`config.mk`:
```
export PLATFORM = ihp-sg13g2
export DESIGN_NAME = fsm_step_sequencer
export DESIGN_NICKNAME = d
export VERILOG_FILES = /design/src/rtl/fsm_seq_pkg.sv /design/src/rtl/fsm_step_sequencer_rr_arbiter.sv /design/src/rtl/fsm_step_sequencer.sv
export SDC_FILE = /design/constraint.sdc
export NUM_CORES = 1
export LEC_CHECK = 0
export ABC_AREA = 1
export BUFFER_PORTS_ARGS = -buffer_cell sg13g2_buf_2
export CAP_MARGIN = 25
export CORE_MARGIN = 17
export CORE_UTILIZATION = 61
export DETAILED_ROUTE_END_ITERATION = 10
export PLACE_DENSITY = 0.85
export SLEW_MARGIN = 10
export SYNTH_ARGS = -nofsm -noshare
export SYNTH_HDL_FRONTEND = slang
export SYNTH_SLANG_ARGS = --single-unit
```
`constraint.sdc`:
```
create_clock -name clk -period 1.8 [get_ports clk]
set_clock_uncertainty 0.05 [all_clocks]
set_input_delay 0 -clock clk [delete_from_list [all_inputs] [get_ports clk]]
set_output_delay 0 -clock clk [all_outputs]
set_load 0.02 [all_outputs]
```
`src/rtl/fsm_seq_pkg.sv`:
```
// Shared types and step tables for the step-FSM sequencer.
package fsm_seq_pkg;

  typedef enum logic [2:0] {
    ST_IDLE   = 3'd0,
    ST_PRECHK = 3'd1,
    ST_DRIVE  = 3'd2,
    ST_VERIFY = 3'd3,
    ST_DONE   = 3'd4
  } seq_state_t;

  typedef logic [2:0] step_t;

  typedef struct packed {
    logic       a;
    logic       b;
    logic       c;
    logic [3:0] d;
  } stim_t;

  localparam step_t      LAST_STEP  = 3'd4;
  localparam logic [2:0] ERR_PRECHK = 3'd5;

  localparam stim_t STIM_NONE = '{a: 1'b0, b: 1'b0, c: 1'b0, d: 4'b0000};
  localparam stim_t STIM_K0   = '{a: 1'b1, b: 1'b0, c: 1'b0, d: 4'b0000};
  localparam stim_t STIM_K1   = '{a: 1'b0, b: 1'b0, c: 1'b0, d: 4'b0001};
  localparam stim_t STIM_K2   = '{a: 1'b1, b: 1'b1, c: 1'b1, d: 4'b0000};
  localparam stim_t STIM_K3   = '{a: 1'b0, b: 1'b0, c: 1'b0, d: 4'b1111};

  // Q code the FSM must show after step k has been driven
  localparam logic [2:0] EXP_Q [0:4] = '{3'd1, 3'd2, 3'd3, 3'd4, 3'd0};

  function automatic stim_t step_stim(input step_t k);
    case (k)
      3'd0:    return STIM_K0;
      3'd1:    return STIM_K1;
      3'd2:    return STIM_K2;
      3'd3:    return STIM_K3;
      default: return STIM_NONE;
    endcase
  endfunction

  function automatic logic [2:0] exp_q(input step_t k);
    if (k <= LAST_STEP) begin
      return EXP_Q[k];
    end else begin
      return 3'd0;
    end
  endfunction

endpackage

```
`src/rtl/fsm_step_sequencer_rr_arbiter.sv`:
```
// Round-robin arbiter: combinational one-hot pick at/after the pointer, pointer moves past the grantee on advance.
module rr_arbiter #(
  parameter int NUM_REQ = 4
) (
  input  logic                       clk,
  input  logic                       rstN,
  input  logic [NUM_REQ-1:0]         req,
  input  logic                       advance,
  input  logic [$clog2(NUM_REQ)-1:0] adv_idx,
  output logic [NUM_REQ-1:0]         grant,
  output logic [$clog2(NUM_REQ)-1:0] grant_idx
);

  localparam int IW = $clog2(NUM_REQ);
  localparam int SW = IW + 1;

  logic [IW-1:0] ptr_q, ptr_d;
  logic [SW-1:0] pick_sum_s;
  logic [IW-1:0] pick_idx_s;
  logic          found_s;
  logic [SW-1:0] adv_sum_s;

  // first requester at or after the pointer, wrapping
  always_comb begin
    grant      = '0;
    grant_idx  = '0;
    found_s    = 1'b0;
    pick_sum_s = '0;
    pick_idx_s = '0;
    for (int i = 0; i < NUM_REQ; i++) begin
      pick_sum_s = {1'b0, ptr_q} + SW'(i);
      if (pick_sum_s >= SW'(NUM_REQ)) begin
        pick_sum_s = pick_sum_s - SW'(NUM_REQ);
      end else begin
        pick_sum_s = pick_sum_s;
      end
      pick_idx_s = pick_sum_s[IW-1:0];
      if (!found_s && req[pick_idx_s]) begin
        found_s           = 1'b1;
        grant[pick_idx_s] = 1'b1;
        grant_idx         = pick_idx_s;
      end else begin
        found_s = found_s;
      end
    end
  end

  always_comb begin
    ptr_d     = ptr_q;
    adv_sum_s = {1'b0, adv_idx} + SW'(1);
    if (adv_sum_s >= SW'(NUM_REQ)) begin
      adv_sum_s = adv_sum_s - SW'(NUM_REQ);
    end else begin
      adv_sum_s = adv_sum_s;
    end
    if (advance) begin
      ptr_d = adv_sum_s[IW-1:0];
    end else begin
      ptr_d = ptr_q;
    end
  end

  always_ff @(posedge clk or negedge rstN) begin
    if (!rstN) begin
      ptr_q <= '0;
    end else begin
      ptr_q <= ptr_d;
    end
  end

endmodule

```
`src/rtl/fsm_step_sequencer.sv`:
```
// Shares one step FSM among NUM_REQ requesters: grants round-robin, walks S0..S4, checks Q each step.
// Optional macro FSM_SEQ_RETRY_EN: re-drive a failed step up to RETRY_MAX times before reporting err.
module fsm_step_sequencer #(
  parameter int NUM_REQ   = 4,
  parameter int RETRY_MAX = 7
) (
  input  logic               clk,
  input  logic               rstN,
  input  logic [NUM_REQ-1:0] req,
  output logic [NUM_REQ-1:0] gnt,
  output logic               busy,
  output logic               done,
  output logic               err,
  output logic [2:0]         err_step,
  output logic               drv_A,
  output logic               drv_B,
  output logic               drv_C,
  output logic [3:0]         drv_D,
  input  logic [2:0]         fsm_Q
);

  import fsm_seq_pkg::*;

  localparam int IW = $clog2(NUM_REQ);

  seq_state_t         state_q, state_d;
  step_t              k_q, k_d;
  logic [NUM_REQ-1:0] gnt_q, gnt_d;
  logic [IW-1:0]      gidx_q, gidx_d;
  logic               busy_q, busy_d;
  logic               done_q, done_d;
  logic               err_q, err_d;
  logic [2:0]         err_step_q, err_step_d;
  stim_t              drv_q, drv_d;

  logic [NUM_REQ-1:0] arb_grant_s;
  logic [IW-1:0]      arb_idx_s;
  logic               advance_s;

`ifdef FSM_SEQ_RETRY_EN
  localparam int RW = $clog2(RETRY_MAX + 1);
  logic [RW-1:0] retry_q, retry_d;

  always_ff @(posedge clk or negedge rstN) begin
    if (!rstN) begin
      retry_q <= '0;
    end else begin
      retry_q <= retry_d;
    end
  end
`else
  // RETRY_MAX only shapes behaviour when retries are compiled in
  if (RETRY_MAX < 1) begin : g_retry_max_unused
  end
`endif

  rr_arbiter #(.NUM_REQ(NUM_REQ)) u_arb (
    .clk       (clk),
    .rstN      (rstN),
    .req       (req),
    .advance   (advance_s),
    .adv_idx   (gidx_q),
    .grant     (arb_grant_s),
    .grant_idx (arb_idx_s)
  );

  // next state plus the registered-output values for the coming cycle
  always_comb begin
    state_d    = state_q;
    k_d        = k_q;
    gnt_d      = gnt_q;
    gidx_d     = gidx_q;
    done_d     = 1'b0;
    err_d      = 1'b0;
    err_step_d = 3'd0;
    advance_s  = 1'b0;
`ifdef FSM_SEQ_RETRY_EN
    retry_d    = retry_q;
`endif
    case (state_q)
      ST_IDLE: begin
        if (|req) begin
          state_d = ST_PRECHK;
          gnt_d   = arb_grant_s;
          gidx_d  = arb_idx_s;
        end else begin
          state_d = ST_IDLE;
        end
      end
      ST_PRECHK: begin
        if (fsm_Q == 3'd0) begin
          state_d = ST_DRIVE;
          k_d     = 3'd0;
`ifdef FSM_SEQ_RETRY_EN
          retry_d = '0;
`endif
        end else begin
          state_d    = ST_DONE;
          done_d     = 1'b1;
          err_d      = 1'b1;
          err_step_d = ERR_PRECHK;
        end
      end
      ST_DRIVE: begin
        state_d = ST_VERIFY;
      end
      ST_VERIFY: begin
        if (fsm_Q == exp_q(k_q)) begin
          if (k_q == LAST_STEP) begin
            state_d = ST_DONE;
            done_d  = 1'b1;
          end else begin
            state_d = ST_DRIVE;
            k_d     = k_q + 3'd1;
`ifdef FSM_SEQ_RETRY_EN
            retry_d = '0;
`endif
          end
        end else begin
`ifdef FSM_SEQ_RETRY_EN
          // S4 always falls back to S0, so a miss there cannot be cured by re-driving
          if ((k_q != LAST_STEP) && (retry_q != RW'(RETRY_MAX))) begin
            state_d = ST_DRIVE;
            retry_d = retry_q + RW'(1);
          end else begin
            state_d    = ST_DONE;
            done_d     = 1'b1;
            err_d      = 1'b1;
            err_step_d = k_q;
          end
`else
          state_d    = ST_DONE;
          done_d     = 1'b1;
          err_d      = 1'b1;
          err_step_d = k_q;
`endif
        end
      end
      ST_DONE: begin
        state_d   = ST_IDLE;
        gnt_d     = '0;
        advance_s = 1'b1;
      end
      default: begin
        state_d = ST_IDLE;
        gnt_d   = '0;
      end
    endcase
    if (state_d == ST_DRIVE) begin
      drv_d = step_stim(k_d);
    end else begin
      drv_d = STIM_NONE;
    end
    busy_d = |gnt_d;
  end

  always_ff @(posedge clk or negedge rstN) begin
    if (!rstN) begin
      state_q    <= ST_IDLE;
      k_q        <= 3'd0;
      gnt_q      <= '0;
      gidx_q     <= '0;
      busy_q     <= 1'b0;
      done_q     <= 1'b0;
      err_q      <= 1'b0;
      err_step_q <= 3'd0;
      drv_q      <= STIM_NONE;
    end else begin
      state_q    <= state_d;
      k_q        <= k_d;
      gnt_q      <= gnt_d;
      gidx_q     <= gidx_d;
      busy_q     <= busy_d;
      done_q     <= done_d;
      err_q      <= err_d;
      err_step_q <= err_step_d;
      drv_q      <= drv_d;
    end
  end

  assign gnt      = gnt_q;
  assign busy     = busy_q;
  assign done     = done_q;
  assign err      = err_q;
  assign err_step = err_step_q;
  assign drv_A    = drv_q.a;
  assign drv_B    = drv_q.b;
  assign drv_C    = drv_q.c;
  assign drv_D    = drv_q.d;

endmodule

```
==> flow_summary.toml <==
[run_status]
outcome = "finished clean"

[sta]
fin_crit_sh_pct = 87.83
rsz0062_at_grt = "no"
worstMarginPinSlew_ps = 267.5
hold_viol = 0
tns_ps = 0
drv_fanout = 0
min_period_ps = 1581
setup-violations-final = 0
relSlewSlack_pct = 89.33
drv_slew = 0
fmax_mhz = 632.5

[drt]
viasPerCell = 5.719
drc_errors = 0
dr.pass1.iters = 4
top_layer = "Metal5"
route.metal3.wl_um = 2096
drt-total-wl_um = 4428
final_antenna_net_count = 0
wl_metal4_um = 88
via_count = 1344
drt_first_iter_violations = 100
wl_per_cell_um = 18.84
drt-metal2-wl_um = 2229

[clocking]
cts_resized = 0
post-cts-setup-buffers = 0
htree_levels = 2
clock-sinks = 23
cts-root-buf = "buf_2"
clkLatencyLatePin_ps = 210
clk_pin_slew_ps = 80
numCtsBuffers = 5
cts_tree = "done"
holdBufCountCts = 0
clock_path_buffers = 2

[floorplan]
die_w_um = 99.47
dieHeight_um = 99.47
die_area_sq_um = 9894
initial_utilization_pct = 66.71
io_pins = 26
row_count = 16
core-area_sq_um = 3919
taps = 0

[setup_path]
cp_cell_sequence = "buf_1 > inv_4 > nand2_1 > nand2_1 > nand2_1 > nand2_2 > nor2_2 > buf_1 > nand3_1 > nand3_1 > nand2_1 > nand2_1 > nor2_1 > nand2_1"
critPathBufInv = 3
worstSetupPathType = "reg2reg"
required_ps = 1830
cp-end-kind = "register"
slowest_delay_ps = 270
critPathTopFamily = "simple AND/OR/NAND/NOR gates"
cpMostUsedCell = "nand2_1"
crit_arrival_ps = 1610
start_kind = "register"
slowest_stage = "dfrbpq_1"
worst-path-max-fanout = 8

[final_layout]
fill_cells = 193
final_cell_mix = "56 x nand2_1, 30 x buf_2, 25 x inv_1"
final_nets = 245
diodes = 0
fin_cells = 235
final_util_pct = 73.33
area_delta_synth_final_pct = 9.924
layout_commonest_cell = "nand2_1"
drive_gt1_share_pct = 21.28

[synth]
yosysWarningCount = 1
synth_area_sq_um = 2615
synth_compound_area_share_pct = 6.314
synth_comb_area_leader = "simple AND/OR/NAND/NOR gates"
synth_simple_gate_area_share_pct = 38.65
netlist-cell-type-count = 21
synth_xor_area_share_pct = 2.776
synth_fp_nets = 211
yosys.area.top_type_share_pct = 43.10
synthCells = 202
yosysSeqAreaShare_pct = 43.10
synth_seq_cells = 23
yosysTopAreaCell = "dfrbpq_1"
synth_area_leaders = "dfrbpq_1 43%, nand2_1 16%, nand3_1 7.3%"
synthMuxAreaShare_pct = 0
syn_area_per_cell_sq_um = 12.94

[min_path]
hold_class = "in2reg"

[global_route]
track_usage_pct = 6.856
antenna_found_initial = 0
grt_pass1_vias = 1354
grt_overflow = 0
grt_max_degree = 9
grt_pass1_wl_um = 7480

[power_and_ir_drop]
power_mw = 2.004
leakage_nw = 80.04
power_density_nw_per_um2 = 697.3
ir_drop_mv = 8.863

[placement]
gp_congestion = 0.4916
dp_cells = 229
place_hpwl_um = 3627
portBuffers = 25

[job]
drv_cap = 0
## flip-flops by register name, indices dropped and copies added (netlist names)
signal and cells:
drv_D 2, state_q 3, u_arb.ptr_q 2, err 1
busy 1, gnt 4, gidx_q 2, drv_A 1
drv_B 1, k_q 3, err_step 3
## report_power, final
group          internal (mW)  switching (mW)
clock                 0.0573           0.107
sequential             0.910          0.0723
combinational          0.297           0.561
## cell usage after synthesis (all sizes together)
library cell / count
a22oi: 1
nor4: 1
dfrbpq: 23
nand2b: 1
nand3: 21
nor3: 5
nand2: 66
and2: 2
nand4: 1
inv: 28
xnor2: 4
buf: 5
xor2: 1
nor2: 26
o21ai: 11
a21oi: 6
## per-stage QoR
step | instance area [sq um] | setup WS, ps | hold WS [ps]
after floorplan | 2615 | 648.7 | 47.01
after global placement | 2823 | 377.8 | 193.7
after detailed placement | 2823 | 304.7 | 193.2
after CTS | 2874 | 256.7 | 70.72
after global routing | 2874 | 47.32 | 124.0
final | 2874 | 219.1 | 84.10
## cells by family after synthesis
| logic type | after synthesis |
|---|---|
| buffers and inverters | 33 |
| and+or+nand+nor | 123 |
| DFF | 23 |
| AOI/OAI and AO/OA | 18 |
| xor gates and xnor gates | 5 |
## cell type report
type / instances / area (sq um) / share of cell area, %
multi-input combinational: 146 / 1248 / 43.43
sequential: 23 / 1127 / 39.20
timing repair buffer: 32 / 277.6 / 9.659
inverter: 28 / 170.6 / 5.934
clock buffer: 5 / 45.36 / 1.578
clock inverter: 1 / 5.443 / 0.1894
## worst paths after layout
path                                start     endpoint  slack (ps)  cells after the start
hold / removal                   fsm_Q[0]  err_step[2]          80                      5
hold reg to reg                 gidx_q[1]    gidx_q[1]         280                      2
min in group asynchronous            rstN  err_step[2]         130                      2
setup reg to reg           u_arb.ptr_q[0]         busy         220                     14
max in group asynchronous            rstN       gnt[3]        1270                      3
setup / recovery           u_arb.ptr_q[0]         busy         220                     14
## per-layer routing
layer / GRT usage [%] / vias to the layer above
Metal5: 0 / -
Metal4: 0 / 2
Metal3: 11.29 / 26
Metal2: 16.78 / 600
Metal1: - / 716
## worst reg2reg max path, delay by kind of cell (launching register included)
family	cells	stage delay, ps
simple gates	11	680
buf+inv	3	450
flops	1	270
(Power assumes the default switching activity.)
